--- src/rtl/gsensor_spi_responder.sv ---
`default_nettype none
// ============================================================================
// Module   : gsensor_spi_responder
// Desc     : SPI slave model of an ADXL345-compatible G-sensor subset.
//            Mode 3 (CPOL=1, CPHA=1). The pins are oversampled by clk. The
//            block serves a small register file whose XYZ data registers are
//            loaded coherently from externally supplied samples.
// Options  : GSENSOR_RESP_INT_EN - when defined, int1 is a registered
//            DATA_READY & INT_ENABLE[7]. When undefined, int1 is tied low.
// Revision : 1.0 - initial release
// ============================================================================
module gsensor_spi_responder #(
   parameter logic [7:0] DEVID       = 8'hE5,
   parameter int         SYNC_STAGES = 2
) (
   input  logic        clk,
   input  logic        reset_n,
   input  logic        sample_valid,
   input  logic [15:0] x_in,
   input  logic [15:0] y_in,
   input  logic [15:0] z_in,
   input  logic        spi_csn,
   input  logic        spi_sclk,
   input  logic        spi_sdi,
   output logic        spi_sdo,
   output logic        spi_sdo_oe,
   output logic        measure,
   output logic        int1
);

   typedef enum logic [1:0] {
      ST_IDLE = 2'd0,
      ST_CMD  = 2'd1,
      ST_DATA = 2'd2
   } state_t;

   localparam logic [5:0] ADDR_DEVID       = 6'h00;
   localparam logic [5:0] ADDR_BW_RATE     = 6'h2C;
   localparam logic [5:0] ADDR_POWER_CTL   = 6'h2D;
   localparam logic [5:0] ADDR_INT_ENABLE  = 6'h2E;
   localparam logic [5:0] ADDR_INT_SOURCE  = 6'h30;
   localparam logic [5:0] ADDR_DATA_FORMAT = 6'h31;
   localparam logic [5:0] ADDR_DATAX0      = 6'h32;
   localparam logic [5:0] ADDR_DATAX1      = 6'h33;
   localparam logic [5:0] ADDR_DATAY0      = 6'h34;
   localparam logic [5:0] ADDR_DATAY1      = 6'h35;
   localparam logic [5:0] ADDR_DATAZ0      = 6'h36;
   localparam logic [5:0] ADDR_DATAZ1      = 6'h37;

   localparam logic [7:0] BW_RATE_RST      = 8'h0A;

   // ------------------------------------------------------------------------
   // Pin synchronizers and edge detection
   // ------------------------------------------------------------------------
   logic [SYNC_STAGES-1:0] csn_sync_q,  csn_sync_d;
   logic [SYNC_STAGES-1:0] sclk_sync_q, sclk_sync_d;
   logic [SYNC_STAGES-1:0] sdi_sync_q,  sdi_sync_d;
   logic                   csn_prev_q,  csn_prev_d;
   logic                   sclk_prev_q, sclk_prev_d;

   logic csn_s;
   logic sclk_s;
   logic sdi_s;
   logic csn_fall;
   logic sclk_rise;
   logic sclk_fall;

   assign csn_s     = csn_sync_q[SYNC_STAGES-1];
   assign sclk_s    = sclk_sync_q[SYNC_STAGES-1];
   assign sdi_s     = sdi_sync_q[SYNC_STAGES-1];
   assign csn_fall  = !csn_s && csn_prev_q;
   assign sclk_rise = sclk_s && !sclk_prev_q;
   assign sclk_fall = !sclk_s && sclk_prev_q;

   // Shift the raw pins through the synchronizer chains; remember last level
   always_comb begin
      csn_sync_d  = {csn_sync_q[SYNC_STAGES-2:0],  spi_csn};
      sclk_sync_d = {sclk_sync_q[SYNC_STAGES-2:0], spi_sclk};
      sdi_sync_d  = {sdi_sync_q[SYNC_STAGES-2:0],  spi_sdi};
      csn_prev_d  = csn_s;
      sclk_prev_d = sclk_s;
   end

   // Synchronizer flops; idle levels are CS high and SCLK high (mode 3)
   always_ff @(posedge clk) begin
      if (!reset_n) begin
         csn_sync_q  <= '1;
         sclk_sync_q <= '1;
         sdi_sync_q  <= '0;
         csn_prev_q  <= 1'b1;
         sclk_prev_q <= 1'b1;
      end else begin
         csn_sync_q  <= csn_sync_d;
         sclk_sync_q <= sclk_sync_d;
         sdi_sync_q  <= sdi_sync_d;
         csn_prev_q  <= csn_prev_d;
         sclk_prev_q <= sclk_prev_d;
      end
   end

   // ------------------------------------------------------------------------
   // Register file state
   // ------------------------------------------------------------------------
   logic [7:0]  bw_rate_q,     bw_rate_d;
   logic [7:0]  power_ctl_q,   power_ctl_d;
   logic [7:0]  int_enable_q,  int_enable_d;
   logic [7:0]  data_format_q, data_format_d;
   logic [15:0] x_q, x_d;
   logic [15:0] y_q, y_d;
   logic [15:0] z_q, z_d;
   logic        data_ready_q,  data_ready_d;
   logic [15:0] pend_x_q, pend_x_d;
   logic [15:0] pend_y_q, pend_y_d;
   logic [15:0] pend_z_q, pend_z_d;
   logic        pend_valid_q,  pend_valid_d;

   // Read mux over the register map; unmapped addresses read as zero
   function automatic logic [7:0] reg_read(input logic [5:0] a);
      logic [7:0] v;
      v = 8'h00;
      case (a)
         ADDR_DEVID:       v = DEVID;
         ADDR_BW_RATE:     v = bw_rate_q;
         ADDR_POWER_CTL:   v = power_ctl_q;
         ADDR_INT_ENABLE:  v = int_enable_q;
         ADDR_INT_SOURCE:  v = {data_ready_q, 7'b0};
         ADDR_DATA_FORMAT: v = data_format_q;
         ADDR_DATAX0:      v = x_q[7:0];
         ADDR_DATAX1:      v = x_q[15:8];
         ADDR_DATAY0:      v = y_q[7:0];
         ADDR_DATAY1:      v = y_q[15:8];
         ADDR_DATAZ0:      v = z_q[7:0];
         ADDR_DATAZ1:      v = z_q[15:8];
         default:          v = 8'h00;
      endcase
      return v;
   endfunction

   // ------------------------------------------------------------------------
   // SPI protocol FSM
   // ------------------------------------------------------------------------
   state_t      state_q,   state_d;
   logic [2:0]  bit_cnt_q, bit_cnt_d;
   logic [6:0]  shift_q,   shift_d;
   logic [7:0]  tx_q,      tx_d;
   logic        sdo_q,     sdo_d;
   logic        rw_q,      rw_d;
   logic        mb_q,      mb_d;
   logic [5:0]  addr_q,    addr_d;

   logic [7:0]  rx_byte;
   logic [5:0]  next_addr;
   logic        wr_en;
   logic        dr_clear;

   // Byte as it stands once the current SDI bit is shifted in
   assign rx_byte   = {shift_q, sdi_s};
   // 6-bit add wraps 0x3F back to 0x00
   assign next_addr = mb_q ? addr_q + 6'd1 : addr_q;

   // Next-state and datapath control; CS high overrides all SCLK activity
   always_comb begin
      state_d   = state_q;
      bit_cnt_d = bit_cnt_q;
      shift_d   = shift_q;
      tx_d      = tx_q;
      sdo_d     = sdo_q;
      rw_d      = rw_q;
      mb_d      = mb_q;
      addr_d    = addr_q;
      wr_en     = 1'b0;
      dr_clear  = 1'b0;

      case (state_q)
         ST_IDLE: begin
            if (csn_fall) begin
               state_d   = ST_CMD;
               bit_cnt_d = 3'd0;
               shift_d   = 7'd0;
               sdo_d     = 1'b0;
            end
         end
         ST_CMD: begin
            if (sclk_rise) begin
               shift_d   = rx_byte[6:0];
               bit_cnt_d = bit_cnt_q + 3'd1;
               if (bit_cnt_q == 3'd7) begin
                  rw_d    = rx_byte[7];
                  mb_d    = rx_byte[6];
                  addr_d  = rx_byte[5:0];
                  tx_d    = reg_read(rx_byte[5:0]);
                  state_d = ST_DATA;
               end
            end
         end
         ST_DATA: begin
            if (rw_q) begin
               // Master samples on rising SCLK, so we present on falling
               if (sclk_fall) begin
                  sdo_d = tx_q[7];
                  tx_d  = {tx_q[6:0], 1'b0};
               end
               if (sclk_rise) begin
                  bit_cnt_d = bit_cnt_q + 3'd1;
                  if (bit_cnt_q == 3'd7) begin
                     dr_clear = (addr_q == ADDR_DATAZ1);
                     addr_d   = next_addr;
                     tx_d     = reg_read(next_addr);
                  end
               end
            end else if (sclk_rise) begin
               shift_d   = rx_byte[6:0];
               bit_cnt_d = bit_cnt_q + 3'd1;
               if (bit_cnt_q == 3'd7) begin
                  wr_en  = 1'b1;
                  addr_d = next_addr;
               end
            end
         end
         default: state_d = ST_IDLE;
      endcase

      if (csn_s) begin
         state_d  = ST_IDLE;
         sdo_d    = 1'b0;
         wr_en    = 1'b0;
         dr_clear = 1'b0;
      end
   end

   // FSM and shift datapath registers
   always_ff @(posedge clk) begin
      if (!reset_n) begin
         state_q   <= ST_IDLE;
         bit_cnt_q <= 3'd0;
         shift_q   <= 7'd0;
         tx_q      <= 8'd0;
         sdo_q     <= 1'b0;
         rw_q      <= 1'b0;
         mb_q      <= 1'b0;
         addr_q    <= 6'd0;
      end else begin
         state_q   <= state_d;
         bit_cnt_q <= bit_cnt_d;
         shift_q   <= shift_d;
         tx_q      <= tx_d;
         sdo_q     <= sdo_d;
         rw_q      <= rw_d;
         mb_q      <= mb_d;
         addr_q    <= addr_d;
      end
   end

   // ------------------------------------------------------------------------
   // Register writes, sample capture and DATA_READY tracking
   // ------------------------------------------------------------------------
   logic commit_direct;
   logic commit_pend;

   // Samples arriving mid-read are parked so a burst never mixes two samples
   assign commit_direct = sample_valid && (state_q != ST_DATA);
   assign commit_pend   = pend_valid_q && (state_q != ST_DATA);

   // Register-file next values
   always_comb begin
      bw_rate_d     = bw_rate_q;
      power_ctl_d   = power_ctl_q;
      int_enable_d  = int_enable_q;
      data_format_d = data_format_q;
      x_d           = x_q;
      y_d           = y_q;
      z_d           = z_q;
      data_ready_d  = data_ready_q;
      pend_x_d      = pend_x_q;
      pend_y_d      = pend_y_q;
      pend_z_d      = pend_z_q;
      pend_valid_d  = pend_valid_q;

      if (wr_en) begin
         case (addr_q)
            ADDR_BW_RATE:     bw_rate_d     = rx_byte;
            ADDR_POWER_CTL:   power_ctl_d   = rx_byte;
            ADDR_INT_ENABLE:  int_enable_d  = rx_byte;
            ADDR_DATA_FORMAT: data_format_d = rx_byte;
            default:          ;
         endcase
      end

      if (sample_valid && (state_q == ST_DATA)) begin
         pend_x_d     = x_in;
         pend_y_d     = y_in;
         pend_z_d     = z_in;
         pend_valid_d = 1'b1;
      end

      // A fresh strobe is newer than anything pending, so it wins
      if (commit_direct) begin
         x_d = x_in;
         y_d = y_in;
         z_d = z_in;
      end else if (commit_pend) begin
         x_d = pend_x_q;
         y_d = pend_y_q;
         z_d = pend_z_q;
      end
      if (state_q != ST_DATA) begin
         pend_valid_d = 1'b0;
      end

      // Set has priority over the read-out clear
      if (dr_clear) begin
         data_ready_d = 1'b0;
      end
      if (commit_direct || commit_pend) begin
         data_ready_d = 1'b1;
      end
   end

   // Register-file flops
   always_ff @(posedge clk) begin
      if (!reset_n) begin
         bw_rate_q     <= BW_RATE_RST;
         power_ctl_q   <= 8'h00;
         int_enable_q  <= 8'h00;
         data_format_q <= 8'h00;
         x_q           <= 16'h0000;
         y_q           <= 16'h0000;
         z_q           <= 16'h0000;
         data_ready_q  <= 1'b0;
         pend_x_q      <= 16'h0000;
         pend_y_q      <= 16'h0000;
         pend_z_q      <= 16'h0000;
         pend_valid_q  <= 1'b0;
      end else begin
         bw_rate_q     <= bw_rate_d;
         power_ctl_q   <= power_ctl_d;
         int_enable_q  <= int_enable_d;
         data_format_q <= data_format_d;
         x_q           <= x_d;
         y_q           <= y_d;
         z_q           <= z_d;
         data_ready_q  <= data_ready_d;
         pend_x_q      <= pend_x_d;
         pend_y_q      <= pend_y_d;
         pend_z_q      <= pend_z_d;
         pend_valid_q  <= pend_valid_d;
      end
   end

   // ------------------------------------------------------------------------
   // Outputs
   // ------------------------------------------------------------------------
   assign spi_sdo_oe = (state_q == ST_DATA) && rw_q && !csn_s;
   assign spi_sdo    = spi_sdo_oe && sdo_q;
   assign measure    = power_ctl_q[3];

`ifdef GSENSOR_RESP_INT_EN
   logic int1_q, int1_d;

   // Data-ready interrupt, gated by INT_ENABLE[7]
   always_comb begin
      int1_d = data_ready_q && int_enable_q[7];
   end

   // Interrupt output register
   always_ff @(posedge clk) begin
      if (!reset_n) begin
         int1_q <= 1'b0;
      end else begin
         int1_q <= int1_d;
      end
   end

   assign int1 = int1_q;
`else
   assign int1 = 1'b0;
`endif

endmodule
`default_nettype wire

--- config.mk ---
export PLATFORM = ihp-sg13g2
export DESIGN_NAME = gsensor_spi_responder
export DESIGN_NICKNAME = d
export VERILOG_FILES = /design/src/rtl/gsensor_spi_responder.sv
export SDC_FILE = /design/constraint.sdc
export NUM_CORES = 1
export LEC_CHECK = 0
export BUFFER_PORTS_ARGS = -buffer_cell sg13g2_buf_2
export CAP_MARGIN = 25
export CELL_PAD_IN_SITES_DETAIL_PLACEMENT = 1
export CELL_PAD_IN_SITES_GLOBAL_PLACEMENT = 2
export CORE_UTILIZATION = 40
export DETAILED_ROUTE_END_ITERATION = 7
export GPL_TIMING_DRIVEN = 1
export PLACE_DENSITY = 0.81
export SYNTH_ARGS = -nofsm -noshare
export SYNTH_HDL_FRONTEND = slang
export SYNTH_SLANG_ARGS = --single-unit
--- constraint.sdc ---
create_clock -name clk -period 2.45 [get_ports clk]
set_clock_uncertainty 0.2 [all_clocks]
set_input_delay 0.3675 -clock clk [delete_from_list [all_inputs] [get_ports clk]]
set_output_delay 0.3675 -clock clk [all_outputs]
set_load 0.1 [all_outputs]
==> results of run 1 <==
==> flip-flops by register name (all words and copies together) (netlist names), 2 cells and up <==
name / flops
pend_x_q: 16
pend_y_q: 16
pend_z_q: 16
x_q: 16
y_q: 16
z_q: 16
bw_rate_q: 8
data_format_q: 8
int_enable_q: 8
power_ctl_q: 8
tx_q: 8
shift_q: 7
addr_q: 6
bit_cnt_q: 3
csn_sync_q: 2
sclk_sync_q: 2
sdi_sync_q: 2
state_q: 2
==> area by class of cell <==
type	instances	area [um2]	share of cell area, %
repair buffers	258	2460	11.1
multi-input cells	917	8730	39.3
tie cells	168	1220	5.49
clock inverters	7	38.1	0.171
flip-flops and latches	167	8180	36.8
inverters	15	90.7	0.408
clock buffers	49	1500	6.77
==> metrics by stage <==
step / hold slack, ns / instance area, um2 / instances
2_1_floorplan: 0.0490 / 19500 / 1398
3_3_place_gp: 0.0523 / 19800 / 1474
3_5_place_dp: 0.0554 / 19800 / 1474
4_1_cts: 0.0197 / 22200 / 1581
5_1_grt: 0.0112 / 22200 / 1581
6_report: 0.0318 / 22200 / 1581
==> report_power, final <==
group / switching, mW / internal (mW)
Sequential: 0.0530 / 3.74
Combinational: 0.173 / 0.133
Clock: 0.924 / 1.94
Total: 1.15 / 5.82
==> layout by cell type, fill, tap and decap left out, types with 42 or more instances in the layout <==
master         instances
a22oi_1               42
nand2_1              113
nand2b_1             124
a21oi_1              172
tiehi                167
buf_1                146
dlygate4sd3_1         51
o21ai_1              161
buf_2                 58
dfrbpq_1             167
nand3_1              105
==> kinds of logic (layout without fill, tap and decap cells) <==
| group | after synthesis | count (layout) |
|---|---|---|
| buffers and inverters | 146 | 329 |
| AO/OA/AOI/OAI | 387 | 387 |
| flip-flops | 167 | 167 |
| other | 2 | 168 |
| multiplexers | 29 | 29 |
| XOR/XNOR | 3 | 3 |
| AND/OR/NAND/NOR | 498 | 498 |
==> what timing repair did <==
item	4_1_cts	5_1_grt
hold endpoints to repair	51	0
setup buffers	0	0
hold buffers	51	0
resized for setup	0	0
==> final timing paths <==
path	start	endpoint	slack (ns)	depth (start not counted)
max	state_q[0]$_SDFFE_PP0P_	spi_sdo	0.44	5
min reg2reg	sdi_sync_q[0]$_SDFF_PN0_	sdi_sync_q[1]$_SDFF_PN0_	0.06	1
max reg2reg	state_q[1]$_SDFFE_PP0P_	pend_z_q[9]$_SDFFE_PN0P_	0.46	7
min	reset_n	z_q[11]$_SDFFE_PN0P_	0.03	3
==> critical path: stages, from the launching register on <==
cell and delay (ns):
dfrbpq_1 0.26, inv_4 0.08, nand2_1 0.19, nor3_2 0.20, and2_1 0.13, buf_2 0.21
==> metal layers <==
layer	vias up	wire length (um)	track usage, %
Metal4	4	1530	0.0842
Metal1	4946	-	-
Metal3	218	21700	16.8
Metal5	-	60	0
Metal2	4596	24900	25.3
==> results.ini, run 1 <==
[sta]
finalWorstSetupSlack_ns = 0.438
setup_violations = 0
worst_pin_slew_ns = 0.419
drv_fanout = 1
slew_headroom_pct = 83.3
finalCritPeriodShare_pct = 82.1
period_needed_ns = 2.01
hold_viol_final = 0
slew_violations = 0
rsz0062_at_grt = false
max_freq_mhz = 497
setup_tns_ns = 0

[grt]
antenna_found_initial = 0
grt-ovfl-total = 0
track_usage_pct = 10.3
grt_max_degree = 17
grt_pass1_vias = 10323
grt_first_pass_wirelength_um = 73500

[synthesis]
ys_top_cells_by_count = a21oi_1, dfrbpq_1, o21ai_1, nand2b_1, nand2_1
syn_area_per_cell_um2 = 14.9
yosys-mux-area-fraction_pct = 3.41
synthCells = 1232
synth_warnings = 1
synth_top_area_share_pct = 44.6
netlist_area_mm2 = 0.0183
synth_ff_type = dfrbpq_1
synth-seq-cells = 167
synth.most_common_cell = a21oi_1
synth-simple-area-share_pct = 24.0
synth.yosys.seq_area_share_pct = 44.6
synth-xor-area-share_pct = 0.238
synth_comb_area_leader = simple AND/OR/NAND/NOR gates
synth_largest_area_cell = dfrbpq_1
ys_types = 41
ys_top_cells_by_area = dfrbpq_1, a21oi_1, o21ai_1, nand2b_1, nand3_1
synth-compound-area-share_pct = 19.9

[drt]
routed_wl_um = 48100
route.detailed.drc = 0
drtIter0Drc = 595
wl_per_cell_um = 30.4
via_per_inst = 6.18
first_pass_iters = 4
postRouteAntennaNets = 0
via_count = 9764

[critical_path]
path_max_fanout = 8
critical_path_arrival_ns = 1.44
end_kind = output port
cp-start-kind = flop
critPathRequiredTime_ns = 1.88
crit_type = flop to output port

[clock_network]
cts_htree_levels = 5
clk_pin_slew_ns = 0.03
root_buffer = buf_8
cts_tree = built
clock-sinks = 167
cts_buffers = 49
cts.path.max_buffers = 3
clock_latency_ns = 0.37

[placement]
port_buffers = 56
dpl.hpwl_um = 37300
pre_cts_slack_ns = 0.418
gp_congestion = 0.547

[floorplan]
die_area_mm2 = 0.0620
ioPinCount = 58
fp.dieW_um = 249
rows = 56
initial_core_util_pct = 40.5
core_area_mm2 = 0.0452
die_h_um = 249
tapCellCount = 0

[power_and_ir_drop]
irDropWorstVdd_mv = 8.65
p_leak_nw = 1400
totalPowerFinal_mw = 6.97
p_per_area_mw_per_mm2 = 314

[layout]
drive_gt1_share_pct = 8.67
num_antenna_cells = 0
syn_to_final_growth_pct = 21.2
fillers = 3158
nNetsFinal = 1630
fin_util_pct = 49.2

[job]
drv_cap = 0

[outcome]
violations = max-fanout violations
status = complete, but fails checks

[min_path]
min_path_type = input port to flop

No activity file was read; power rests on OpenSTA's default activity.
==> run 2: changes to the inputs <==
--- a/config.mk
+++ b/config.mk
@@ -9,10 +9,10 @@
 export CAP_MARGIN = 25
 export CELL_PAD_IN_SITES_DETAIL_PLACEMENT = 1
 export CELL_PAD_IN_SITES_GLOBAL_PLACEMENT = 2
-export CORE_UTILIZATION = 40
+export CORE_UTILIZATION = 37
 export DETAILED_ROUTE_END_ITERATION = 7
 export GPL_TIMING_DRIVEN = 1
-export PLACE_DENSITY = 0.81
+export PLACE_DENSITY = 0.79
 export SYNTH_ARGS = -nofsm -noshare
 export SYNTH_HDL_FRONTEND = slang
 export SYNTH_SLANG_ARGS = --single-unit
==> constraint.sdc (replaced) <==
create_clock -name clk -period 1.65 [get_ports clk]
set_clock_uncertainty 0.2 [all_clocks]
set_input_delay 0.2475 -clock clk [delete_from_list [all_inputs] [get_ports clk]]
set_output_delay 0.2475 -clock clk [all_outputs]
set_load 0.1 [all_outputs]
==> run 2 against run 1 <==
Against the previous run:
- the flow still finishes with violations (max-fanout violations)
- sequential cell count is the same
- first-iteration DRC count shrank 3.4%
- critical path type is now flop to flop
- sequential share of layout area decreased by 2.0 points
- core utilization down 0.80 points
==> results.ini, run 2 (same netlist as run 1, synthesis figures left out) <==
[outcome]
status = complete, but fails checks
violations = max-fanout violations

[power_and_ir_drop]
p_leak_nw = 1550
p_per_area_mw_per_mm2 = 443
totalPowerFinal_mw = 10.4
irDropWorstVdd_mv = 10.2

[critical_path]
r2r_start = addr_q[1]$_SDFFE_PN0P_
critPathRequiredTime_ns = 1.70
cp.depth = 7
startpoint = addr_q[1]$_SDFFE_PN0P_
reg2reg_to = tx_q[4]$_SDFFE_PN0P_
path_max_fanout = 7
critPathMaxStageDelay_ns = 0.29
cp_top_family = compound AO/OA/AOI/OAI gates
end_kind = flop
reg2reg_depth = 7
cp_cell_sequence = nor2b_2 -> a22oi_1 -> nor2_1 -> a221oi_1 -> nand4_1 -> o21ai_1 -> a21oi_1
endpoint = tx_q[4]$_SDFFE_PN0P_
crit_buf_inv = 0
critical_path_arrival_ns = 1.68
ff2ff_setup_slack_ns = 0.02
slowest_stage = nand4_1
crit_type = flop to flop
cp-start-kind = flop

[floorplan]
initial_core_util_pct = 37.6
die_h_um = 258
fp.dieW_um = 258
ioPinCount = 58
rows = 58
tapCellCount = 0
die_area_mm2 = 0.0664
core_area_mm2 = 0.0487

[grt]
antenna_found_initial = 0
grt_max_degree = 17
track_usage_pct = 10.0
grt_first_pass_wirelength_um = 76300
grt_pass1_vias = 10709
grt-ovfl-total = 0

[layout]
num_antenna_cells = 0
layout_common_cells = buf_1, a21oi_1, tiehi
drive_gt1_share_pct = 12.9
fin_util_pct = 48.4
syn_to_final_growth_pct = 28.5
fin_area_mm2 = 0.0236
layout_commonest_cell = buf_1
nNetsFinal = 1736

[clock_network]
root_buffer = buf_8
cts_htree_levels = 5
cts_tree = built
clock_latency_ns = 0.38
clock-sinks = 167
clk_pin_slew_ns = 0.03
cts_buffers = 49
cts.path.max_buffers = 3

[min_path]
worstHoldStart = csn_sync_q[0]$_SDFF_PN1_
min_path_type = flop to flop

[placement]
dpl.hpwl_um = 39100
placed_cell_area_mm2 = 0.0208
gp_congestion = 0.515
port_buffers = 56

[sta]
max_freq_mhz = 612
drv_fanout = 1
hold_viol_final = 0
period_needed_ns = 1.63
finalCritPeriodShare_pct = 99.0
setup_violations = 0
worst_pin_slew_ns = 0.296
rsz0062_at_grt = true
slew_violations = 0
slew_headroom_pct = 88.2
setup_tns_ns = 0

[drt]
via_per_inst = 6.02
routed_wl_um = 50000
first_pass_iters = 5
wl_per_cell_um = 29.6
postRouteAntennaNets = 0
route.detailed.drc = 0
via_count = 10161
drtIter0Drc = 575

[job]
drv_cap = 0

-- run 2: cell types whose count changed in the layout (fill, tap and decap cells not counted), sizes merged --
cell	delta
dlygate4sd3	+4
buf	+102
-- run 2: layer usage --
layer,vias up,routed length (um),GRT usage [%]
Metal5,-,164,0.0631
Metal4,12,2110,0.411
Metal3,292,22000,16.2
Metal2,4691,25700,24.3
Metal1,5166,-,-
-- run 2: repair_timing --
action	4_1_cts	5_1_grt
hold endpoints to repair	104	0
resized for setup	2	25
setup endpoints to repair	9	27
pin swaps	2	13
hold buffers	55	0
setup buffers	9	14
-- run 2: worst min-delay path by stage --
stage,to,slack (ns),depth (start not counted)
final,csn_sync_q[1]$_SDFF_PN1_,0.08,1
after CTS,csn_sync_q[1]$_SDFF_PN1_,0.08,1
after global routing,csn_sync_q[1]$_SDFF_PN1_,0.09,1
after global placement,csn_sync_q[1]$_SDFF_PN1_,0.07,1
after floorplan,sdi_sync_q[1]$_SDFF_PN0_,0.05,1
after detailed placement,csn_sync_q[1]$_SDFF_PN1_,0.07,1
-- run 2: power by group --
group	total (mW)	internal (mW)	switching, mW
Clock	4.32	2.89	1.43
Combinational	0.492	0.227	0.265
Sequential	5.64	5.56	0.0805
-- run 2: through the flow --
step	cells	hold slack, ns	setup WS [ns]
global route	1687	0.0926	-0.0276
detailed placement	1554	0.0682	0.00688
global placement	1554	0.0674	-0.000203
floorplan	1398	0.0490	-0.154
finish	1687	0.0755	0.0166
CTS	1674	0.0792	-0.0128
-- run 2: final cells by class --
class,instances,area [um2]
inverters,15,98.0
fillers,3424,25200
clock inverters,7,38.1
repair buffers,364,3720
tie cells,168,1220
multi-input cells,917,8790
flip-flops and latches,167,8190
clock buffers,49,1500
==> run 3: changes to the inputs <==
--- a/config.mk
+++ b/config.mk
@@ -9,10 +9,10 @@
 export CAP_MARGIN = 25
 export CELL_PAD_IN_SITES_DETAIL_PLACEMENT = 1
 export CELL_PAD_IN_SITES_GLOBAL_PLACEMENT = 2
-export CORE_UTILIZATION = 37
+export CORE_UTILIZATION = 40
 export DETAILED_ROUTE_END_ITERATION = 7
 export GPL_TIMING_DRIVEN = 1
-export PLACE_DENSITY = 0.79
+export PLACE_DENSITY = 0.81
 export SYNTH_ARGS = -nofsm -noshare
 export SYNTH_HDL_FRONTEND = slang
 export SYNTH_SLANG_ARGS = --single-unit
==> constraint.sdc (replaced) <==
create_clock -name clk -period 1.6 [get_ports clk]
set_clock_uncertainty 0.2 [all_clocks]
set_input_delay 0.24 -clock clk [delete_from_list [all_inputs] [get_ports clk]]
set_output_delay 0.24 -clock clk [all_outputs]
set_load 0.1 [all_outputs]
==> run 3 against run 2 <==
Against the previous run:
- the flow finishes with violations (max-fanout violations, negative setup slack)
- non-clock buffer count increased by 19
- power increased by 3.0%
- global-route usage increased by 0.64 points
- core utilization increased by 4.3 points
- via count about the same
- die area decreased by 6.5%
- combinational power increased by 5.1%
- sequential share of layout area decreased by 0.35 points
- worst setup slack got worse by 0.044 ns
- critical path type is now flop to output port
- critical endpoint is now spi_sdo
- highest routed layer unchanged
==> results.ini, run 3 (same netlist as run 1, synthesis figures left out) <==
[placement]
gp_congestion = 0.505
pre_cts_slack_ns = -0.0564
port_buffers = 56
placed_cell_area_mm2 = 0.0209
dpl.hpwl_um = 38800

[critical_path]
startpoint = state_q[0]$_SDFFE_PP0P_
reg2reg_to = tx_q[6]$_SDFFE_PN0P_
cp-start-kind = flop
crit_type = flop to output port
endpoint = spi_sdo
r2r_start = sdi_sync_q[1]$_SDFF_PN0_
end_kind = output port
path_max_fanout = 2
critPathRequiredTime_ns = 1.16
ff2ff_setup_slack_ns = 0.03
reg2reg_depth = 6
critical_path_arrival_ns = 1.19

[power_and_ir_drop]
seqPwrFrac_pct = 54.0
power.share.switching_pct = 16.8
intPower_mw = 8.95
switchingPower_mw = 1.81
irDropWorstVdd_mv = 10.5
power_frac_comb_pct = 4.8
p_per_area_mw_per_mm2 = 452
p_leak_nw = 1310
clkPwrFrac_pct = 41.2

[drt]
postRouteAntennaNets = 0
via_count = 10159
wl_per_cell_um = 29.3
drtIter0Drc = 574
route.detailed.drc = 0
routed_wl_um = 50000
first_pass_iters = 5
via_per_inst = 5.95

[floorplan]
rows = 56
die_h_um = 249
tapCellCount = 0
die_area_mm2 = 0.0620
fp.dieW_um = 249
ioPinCount = 58
initial_core_util_pct = 40.5
core_area_mm2 = 0.0452

[sta]
finalWorstSetupSlack_ns = -0.0278
hold_viol_final = 0
hold_ws_ns = 0.0730
setup_tns_ns = -0.0278
max_freq_mhz = 614
finalCritPeriodShare_pct = 102
rsz0062_at_grt = true
drv_fanout = 1
period_needed_ns = 1.63
worst_pin_slew_ns = 0.313
slew_headroom_pct = 87.5
slew_violations = 0
setup_violations = 1

[outcome]
status = complete, but fails checks
violations = max-fanout violations, negative setup slack

[grt]
grt_first_pass_wirelength_um = 76000
grt_max_degree = 17
grt-ovfl-total = 0
track_usage_pct = 10.7
antenna_found_initial = 0
grt_pass1_vias = 10733

[layout]
nNetsFinal = 1755
layout_common_cells = buf_1, a21oi_1, tiehi
fin_util_pct = 52.7
drive_gt1_share_pct = 14.7
fin_area_mm2 = 0.0238
syn_to_final_growth_pct = 29.9
num_antenna_cells = 0
fillers = 3169
layout_commonest_cell = buf_1

[clock_network]
clk_pin_slew_ns = 0.02
root_buffer = buf_8
cts_htree_levels = 5
clock-sinks = 167
cts_tree = built
cts.path.max_buffers = 3
cts_buffers = 49
clock_latency_ns = 0.38

[job]
drv_cap = 0

[min_path]
min_path_type = flop to flop

[run 3: cell count changes in the layout (fill, tap and decap cells not counted), sizes merged]
cell | before | now
buf | 358 | 379
dlygate4sd3 | 55 | 53
[run 3: final cells by class]
cell class / instances / area, um2 / share of cell area, %
Multi-Input combinational cell: 917 / 8830 / 37.1
Timing Repair Buffer: 383 / 3920 / 16.5
Sequential cell: 167 / 8200 / 34.4
Clock inverter: 7 / 38.1 / 0.160
Clock buffer: 49 / 1500 / 6.32
Tie cell: 168 / 1220 / 5.12
Inverter: 15 / 102 / 0.427
[run 3: power groups by stage]
stage	clock, mW	sequential, mW	combinational, mW
global placement	0	5.86	0.416
global route	4.70	5.81	0.575
CTS	4.51	5.81	0.506
finish	4.44	5.81	0.517
floorplan	0	5.80	0.253
detailed placement	0	5.86	0.422
[run 3: worst min-delay path by stage]
stage,startpoint,end,slack (ns),cells past startpoint
2_1_floorplan,sdi_sync_q[0]$_SDFF_PN0_,sdi_sync_q[1]$_SDFF_PN0_,0.05,1
3_3_place_gp,csn_sync_q[0]$_SDFF_PN1_,csn_sync_q[1]$_SDFF_PN1_,0.07,1
3_5_place_dp,sclk_sync_q[0]$_SDFF_PN1_,sclk_sync_q[1]$_SDFF_PN1_,0.06,1
4_1_cts,csn_sync_q[0]$_SDFF_PN1_,csn_sync_q[1]$_SDFF_PN1_,0.08,1
5_1_grt,csn_sync_q[0]$_SDFF_PN1_,csn_sync_q[1]$_SDFF_PN1_,0.09,1
6_report,csn_sync_q[0]$_SDFF_PN1_,csn_sync_q[1]$_SDFF_PN1_,0.07,1
[run 3: worst max-delay path: stages (launching register included)]
cell and delay [ns]:
dfrbpq_2 0.21, inv_8 0.03, nand2_2 0.06, buf_8 0.09
nor3_2 0.10, buf_2 0.11, and2_2 0.13, buf_16 0.09
[run 3: repair_timing]
action	in CTS	in global routing
setup buffers	12	27
gates cloned	0	0
hold buffers	53	0
endpoints found under the hold margin	100	0
endpoints found under the setup margin	17	41
gates resized for setup	13	41
pin swaps	6	23
[run 3: through the flow]
step / instances / total power [mW]
floorplan: 1398 / 6.06
global placement: 1559 / 6.27
detailed placement: 1560 / 6.28
CTS: 1681 / 10.8
global route: 1706 / 11.1
finish: 1706 / 10.8
[run 3: layer usage]
layer | routed length [um] | vias up | GRT usage, % | part of all wire (%)
Metal5 | 33 | - | 0 | 0.066
Metal4 | 2030 | 2 | 0.210 | 4.1
Metal3 | 22100 | 245 | 17.2 | 44
Metal2 | 25800 | 4697 | 26.2 | 52
Metal1 | - | 5215 | - | -
